$ cat config.mk
export PLATFORM = asap7
export DESIGN_NAME = sdram_scheduler
export DESIGN_NICKNAME = d
export VERILOG_FILES = /design/src/rtl/sdram_scheduler.sv
export SDC_FILE = /design/constraint.sdc
export NUM_CORES = 1
export LEC_CHECK = 0
export ABC_AREA = 1
export BUFFER_PORTS_ARGS = -buffer_cell BUFx3_ASAP7_75t_R
export CORE_MARGIN = 3
export CORE_UTILIZATION = 35
export CORNER = BC
export CTS_CLUSTER_DIAMETER = 15
export DETAILED_ROUTE_END_ITERATION = 8
export RECOVER_POWER = 50
export SLEW_MARGIN = 20
export SYNTH_ARGS = -nofsm -noshare
export SYNTH_HDL_FRONTEND = slang
export SYNTH_SLANG_ARGS = --single-unit
$ cat constraint.sdc
# times in ps, capacitances in fF
create_clock -name clk -period 300 [get_ports clk]
set_input_delay 60 -clock clk [delete_from_list [all_inputs] [get_ports clk]]
set_output_delay 60 -clock clk [all_outputs]
set_load 2 [all_outputs]
$ cat src/rtl/sdram_scheduler.sv
// SDRAM command scheduler: arbitrates generator row reads, sampler row writes
// and auto-refresh onto a single command engine, one command in flight at a time.

module sdram_sched_chan (
    input  logic clk,
    input  logic reset,
    input  logic req,
    input  logic done,
    output logic ack,
    output logic eligible
);
    // Four-phase ack: rises after the channel's command completes, falls once req is seen low.
    always_ff @(posedge clk) begin
        if (reset)
            ack <= 1'b0;
        else if (ack && !req)
            ack <= 1'b0;
        else if (done)
            ack <= 1'b1;
    end

    assign eligible = req && !ack;
endmodule

module sdram_scheduler #(
    parameter int REFRESH_INTERVAL = 780,
    parameter int MAX_PENDING      = 8,
    parameter int URGENT_PENDING   = 6
) (
    input  logic       clk,
    input  logic       reset,
    input  logic       s_req,
    input  logic       s_cache_row,
    input  logic [9:0] s_sdram_row,
    output logic       s_ack,
    input  logic       g_req,
    input  logic       g_cache_row,
    input  logic [9:0] g_sdram_row,
    output logic       g_ack,
    output logic       cmd_valid,
    output logic [1:0] cmd_op,
    output logic       cmd_cache_row,
    output logic [9:0] cmd_sdram_row,
    input  logic       cmd_ready,
    input  logic       cmd_done,
    output logic [3:0] refresh_pending,
    output logic       refresh_overrun
);
    localparam int TW = (REFRESH_INTERVAL > 1) ? $clog2(REFRESH_INTERVAL) : 1;
    localparam logic [1:0] OP_REFRESH = 2'b00;
    localparam logic [1:0] OP_WRITE   = 2'b01;
    localparam logic [1:0] OP_READ    = 2'b10;

    typedef struct packed {
        logic [1:0] op;
        logic       cache_row;
        logic [9:0] sdram_row;
    } cmd_t;

    typedef enum logic [1:0] {IDLE, ISSUE, BUSY} state_t;

    state_t        state, state_nxt;
    cmd_t          cmd_q, cmd_nxt;
    logic [TW-1:0] tick_cnt;
    logic          tick;
    logic          urgent;
    logic          busy_done;
    logic          ref_done;
    // Channel index 0 = sampler (write), 1 = generator (read).
    logic [1:0]    ch_req, ch_done, ch_ack, ch_elig;

    assign ch_req     = {g_req, s_req};
    assign busy_done  = (state == BUSY) && cmd_done;
    assign ref_done   = busy_done && (cmd_q.op == OP_REFRESH);
    assign ch_done[0] = busy_done && (cmd_q.op == OP_WRITE);
    assign ch_done[1] = busy_done && (cmd_q.op == OP_READ);

    sdram_sched_chan u_chan [1:0] (
        .clk      (clk),
        .reset    (reset),
        .req      (ch_req),
        .done     (ch_done),
        .ack      (ch_ack),
        .eligible (ch_elig)
    );

    assign s_ack = ch_ack[0];
    assign g_ack = ch_ack[1];

    // Refresh interval timer; the wrap cycle is the tick.
    assign tick = (tick_cnt == TW'(REFRESH_INTERVAL - 1));

    always_ff @(posedge clk) begin
        if (reset)
            tick_cnt <= '0;
        else if (tick)
            tick_cnt <= '0;
        else
            tick_cnt <= tick_cnt + 1'b1;
    end

    // A tick and a refresh completion in the same cycle cancel out.
    always_ff @(posedge clk) begin
        if (reset) begin
            refresh_pending <= '0;
            refresh_overrun <= 1'b0;
        end else if (tick && !ref_done) begin
            if (refresh_pending == 4'(MAX_PENDING))
                refresh_overrun <= 1'b1;
            else
                refresh_pending <= refresh_pending + 4'd1;
        end else if (ref_done && !tick) begin
            refresh_pending <= refresh_pending - 4'd1;
        end
    end

    assign urgent = (refresh_pending >= 4'(URGENT_PENDING));

    always_ff @(posedge clk) begin
        if (reset) begin
            state <= IDLE;
            cmd_q <= '0;
        end else begin
            state <= state_nxt;
            cmd_q <= cmd_nxt;
        end
    end

    // Fixed priority: urgent refresh, display read, sampler write, background refresh.
    always_comb begin
        state_nxt = state;
        cmd_nxt   = cmd_q;
        case (state)
            IDLE: begin
                state_nxt = ISSUE;
                if (urgent)
                    cmd_nxt = '{op: OP_REFRESH, cache_row: 1'b0, sdram_row: 10'd0};
                else if (ch_elig[1])
                    cmd_nxt = '{op: OP_READ, cache_row: g_cache_row, sdram_row: g_sdram_row};
                else if (ch_elig[0])
                    cmd_nxt = '{op: OP_WRITE, cache_row: s_cache_row, sdram_row: s_sdram_row};
                else if (refresh_pending != 4'd0)
                    cmd_nxt = '{op: OP_REFRESH, cache_row: 1'b0, sdram_row: 10'd0};
                else
                    state_nxt = IDLE;
            end
            ISSUE: if (cmd_ready) state_nxt = BUSY;
            BUSY:  if (cmd_done)  state_nxt = IDLE;
            default: state_nxt = IDLE;
        endcase
    end

    assign cmd_valid     = (state == ISSUE);
    assign cmd_op        = cmd_q.op;
    assign cmd_cache_row = cmd_q.cache_row;
    assign cmd_sdram_row = cmd_q.sdram_row;
endmodule

Word level (Yosys, flattened, before mapping)
Index checks and enable logic that the tools add are counted.
{"block": "word_totals", "output_inout_bits": 21, "ff_bits": 32}
{"block": "classes", "muxes": 14, "reduce_logical": 28, "add_sub_neg": 3, "n_lt_le_gt_ge": 1, "n_eq_ne": 9}
{"op": "$mux W13", "n": 4}
{"op": "$mux W4", "n": 3}
{"op": "$add A10 B1 Y10 const B", "n": 1}
{"op": "$eq A10 B10 Y1 const B", "n": 1}
{"op": "$logic_and A1 B1 Y1", "n": 10}
{"op": "$reduce_and A2 Y1", "n": 4}
{"op": "$reduce_bool A4 Y1", "n": 2}
{"op": "$logic_not A1 Y1", "n": 6}
{"op": "$pmux W2 S3", "n": 1}
{"op": "$reduce_or A2 Y1", "n": 3}
{"op": "$add A4 B1 Y4 const B", "n": 1}
{"op": "$eq A2 B1 Y1 const B", "n": 2}
{"op": "$eq A2 B2 Y1 const B", "n": 2}
{"op": "$eq A4 B4 Y1 const B", "n": 1}
{"op": "$ge A4 B3 Y1 const B", "n": 1}
{"op": "$logic_not A2 Y1", "n": 2}
{"op": "$mux W1", "n": 4}
{"op": "$mux W2", "n": 2}
{"op": "$ne A2 B2 Y1 const B", "n": 2}
{"op": "$sub A4 B1 Y4 const B", "n": 1}
{"op": "$ne A2 B1 Y1 const B", "n": 1}
{"op": "$reduce_bool A2 Y1", "n": 1}

Logic depth before layout (Yosys ltp)
{"block": "logic_depth", "depth_word": 7, "ltp_mapped": 13, "ltp_nobuf": 13}

Modules after synthesis
A second synthesis with hierarchy kept.
{"block": "unflattened", "cells_unflattened": 214, "hier_area_um2": 26.492}
{"module": "sdram_scheduler", "area_per_inst_um2": 24.655, "seq_area_each_um2": 8.748, "instances": 1, "cells_each": 200}
{"module": "sdram_sched_chan", "area_per_inst_um2": 0.919, "seq_area_each_um2": 0.292, "instances": 2, "cells_each": 7}

Least setup slack after synthesis
Ideal clock, no wire load.
{"block": "synth_timing", "path_type": "register to register", "startpoint": "register state[0]", "endpoint": "register refresh_pending[2]", "arrival_time_ps": 208.4, "stages_incl_launch_ff": 12, "path_slack_ps": 76.2, "path_cell_list": "DFFHQNx1 > NAND3x2 > NOR2x1 > NAND2x2 > NAND2x2 > FAx1 > INVx1 > NAND3x1 > NAND2x1 > NAND2x2 > OAI21x1 > NOR2x2"}
{"block": "synth_via", "elab_chain_cells": 7}
{"item": "start: declaration", "line": "62", "text": "state_t state, state_nxt;"}
{"item": "start signal: assignment", "line": "124", "text": "state <= state_nxt;"}
{"item": "$eq A2 B2 Y1 (*)", "line": "73", "text": "assign busy_done = (state == BUSY) && cmd_done;"}
{"item": "$logic_and A1 B1 Y1 (*)", "line": "73"}
{"item": "$logic_and A1 B1 Y1 (*)", "line": "74", "text": "assign ref_done = busy_done && (cmd_q.op == OP_REFRESH);"}
{"item": "$logic_not A1 Y1", "line": "107", "text": "end else if (tick && !ref_done) begin"}
{"item": "$logic_and A1 B1 Y1", "line": "107"}
{"item": "$ne A2 B2 Y1 (no source line) or $reduce_bool A2 Y1 (tied branches)"}
{"item": "$reduce_and A2 Y1 (no source line)"}
{"item": "end signal: assignment", "line": "111", "text": "refresh_pending <= refresh_pending + 4'd1;"}
{"item": "end signal: assignment", "line": "113", "text": "refresh_pending <= refresh_pending - 4'd1;"}
{"item": "end: declaration", "line": "46", "text": "output logic [3:0] refresh_pending,"}
Every way passes the cells marked *; elsewhere a longest branch is shown, timed or not.
A chain may end at the register's enable or synchronous reset.

Worst setup path after layout
Ends and elaborated chain as after synthesis.

==> out/metrics.csv <==
stage;metric;value;unit
outcome;status;completed;
synthesis;syn_area_per_cell;0.124;um2
synthesis;syn_nets;248;
place;dpl_cell_area;32.9;um2
place;place_worst_setup_slack;51.1;ps
floorplanning;die_w;14.8;um
worst_setup_path;r2r_slack;66;ps
sta;worstMarginPinSlew;111;ps
flow_run;maxCapViolCount;0;
floorplanning;io_pins;49;
sta;finalCriticalPeriod;234;ps
place;dp_hpwl;491;um
worst_setup_path;crit_end;refresh_pending[2];
worst_setup_path;arrival;263;ps
sta;fmax;4280;MHz
routing;drc;0;
cts;path_clk_slew;23;ps
sta;skew;2.81;ps
worst_setup_path;r2r-start;state[0];
routing;drt-total-wl;606;um
cells_and_area;synthToLayoutAreaGrowth;21.5;%
cells_and_area;drive_gt1_frac;0.398;
cells_and_area;diodes;0;
synthesis;ys_seq_area_frac;0.343;
global_route;grtUsageTotal;0.0338;
synthesis;yosysUniqueCellTypes;27;
cts;htreeDepth;2;
cts;holdBufCountCts;0;
worst_setup_path;reg2reg_to;refresh_pending[2];
routing;via_per_inst;5.65;
worst_setup_path;crit_path_end_kind;register;
routing;drt-initial-drc-count;25;
sta;relSlewSlack;0.653;
cts;cts_buffers;5;
sta;drv_slew;0;
pwr;total_leakage_power;20.1;nW
floorplanning;initial_core_util;0.372;
cells_and_area;most-common-layout-cells;BUFx3, INVx1, DFFHQNx1;
routing;vias;1871;
pwr;vdd_drop_max;2.31;mV
global_route;grt_pass1_vias;1780;
floorplanning;dieArea;220;um2
sta;period_share;0.779;
cells_and_area;mostFrequentLayoutCell;BUFx3;
place;port_buffers;48;
sta;finalSetupViolations;0;
place;gp_congestion;0.512;
synthesis;ys_ff_latch;32;
sta;finalSetupTns;0;ps
cts;cts_resized;0;
cells_and_area;nets;298;
worst_setup_path;required;329;ps
sta;whs;35.5;ps
hold_path;min-delay-path-class;input pin to register;
worst_setup_path;path_max_fanout;5;
routing;post_drt_wl_per_cell;1.83;um
sta;rsz0062_at_grt;no;
worst_setup_path;startpoint_type;register;
routing;first_pass_iters;2;
cts;cts.sinks;32;
routing;route.antenna.remaining_nets;0;
sta;hold_viol_final;0;
worst_setup_path;reg2reg_depth;11;
cts;clk_latency;37;ps
floorplanning;rows;31;
cts;clockRootBuffer;BUFx2;
cells_and_area;design_area;33.1;um2
floorplanning;die_h;14.8;um
synthesis;netlist_instances;219;
global_route;grt-ovfl-total;0;
synthesis;yosys_warnings;1;
pwr;p_per_area;11300;nW/um2
worst_setup_path;startpoint;state[0];
cts;tritoncts;done;
worst_setup_path;critPathKind;register to register;
sta;setup_ws;66.3;ps
global_route;grt_first_pass_wirelength;949;um
floorplanning;core_area;73.2;um2
global_route;grt_max_degree;21;
cts;clockBufferDepth;2;
cts;cts_setup_buffers;0;
synthesis;netlist_area;27.2;um2
==> synth_stat cells <==
library cell,instances,area share
DFFHQNx1,32,0.34
INVx1,31,0.050
NAND2x1,25,0.080
OA21x2,21,0.079
AND3x1,14,0.045
NOR2x1,13,0.042
AO22x1,9,0.043
NOR2x2,8,0.043
AO21x1,7,0.022
AOI21x1,7,0.030
NAND2x2,7,0.037
OAI21x1,7,0.030
AND2x2,6,0.019
NAND3x1,6,0.035
INVx2,5,0.011
BUFx2,4,0.011
INVx3,3,0.0080
AO32x1,2,0.0086
BUFx3,2,0.0064
NOR3x1,2,0.012
OA211x2,2,0.0086
AND2x4,1,0.0054
FAx1,1,0.0075
NAND3x2,1,0.011
OR3x1,1,0.0032
OR4x1,1,0.0037
XOR2x2,1,0.0059
==> stage by stage <==
| stage | std cells | power (mW) | util |
|---|---|---|---|
| final | 331 | 0.373 | 0.452 |
| after global routing | 331 | 0.389 | 0.452 |
| after CTS | 331 | 0.382 | 0.457 |
| after detailed placement | 324 | 0.291 | 0.449 |
| after global placement | 324 | 0.291 | 0.449 |
| after floorplan | 219 | 0.259 | - |
==> routing by layer <==
metal / global-route usage / routed length [um]
M7: 0 / 0
M6: 0 / 0
M5: 0.0165 / 38
M4: 0.0210 / 54
M3: 0.0529 / 233
M2: 0.0772 / 278
==> critical path, stage by stage, from the launching register on <==
cell      delay (ps)
DFFHQNx1          57
NAND3x2           24
NOR2x1            17
NAND2x2           19
NAND2x2           10
FAx1              25
INVx1             12
NAND3x1           16
NAND2x1           12
NAND2x2           11
OAI21x1           12
NOR2x2             9
==> report_power, final <==
group / switching, mW / internal [mW]
registers: 0.00772 / 0.176
clock network: 0.0553 / 0.0385
logic: 0.0471 / 0.0482
==> how the worst min path moves through the flow <==
stage / cells after the start / start / endpoint / slack (ps)
2_1_floorplan: 1 / tick_cnt[0] / tick_cnt[0] / 44
3_3_place_gp: 1 / tick_cnt[0] / tick_cnt[0] / 45
3_5_place_dp: 1 / tick_cnt[0] / tick_cnt[0] / 45
4_1_cts: 2 / reset / cmd_sdram_row[8] / 30
5_1_grt: 2 / reset / cmd_sdram_row[8] / 34
6_report: 2 / reset / cmd_sdram_row[7] / 36
==> sequential cells by signal, indices dropped and copies added (netlist names) <==
name             flops
u_chan.ack           2
cmd_op               2
cmd_cache_row        1
state                2
tick_cnt            10
refresh_overrun      1
refresh_pending      4
cmd_sdram_row       10
==> kinds of logic (layout without fill, tap and decap cells) <==
logic type / Yosys count / count (layout) / synth area share
buffers and inverters: 45 / 95 / 0.0857
DFF: 32 / 32 / 0.343
xor gates and xnor gates: 1 / 1 / 0.00589
adders and majority gates: 1 / 1 / 0.00749
and+or+nand+nor: 85 / 85 / 0.337
AOI/OAI and AO/OA: 55 / 55 / 0.222
==> area by class of cell <==
class / count / area, um2
clock buffers: 7 / 0.598
fillers: 431 / 40.1
inverters: 39 / 1.85
multi-input cells: 142 / 15.4
flip-flops and latches: 32 / 9.33
well taps: 62 / 1.81
repair buffers: 49 / 4.10
(Power assumes the default switching activity.)
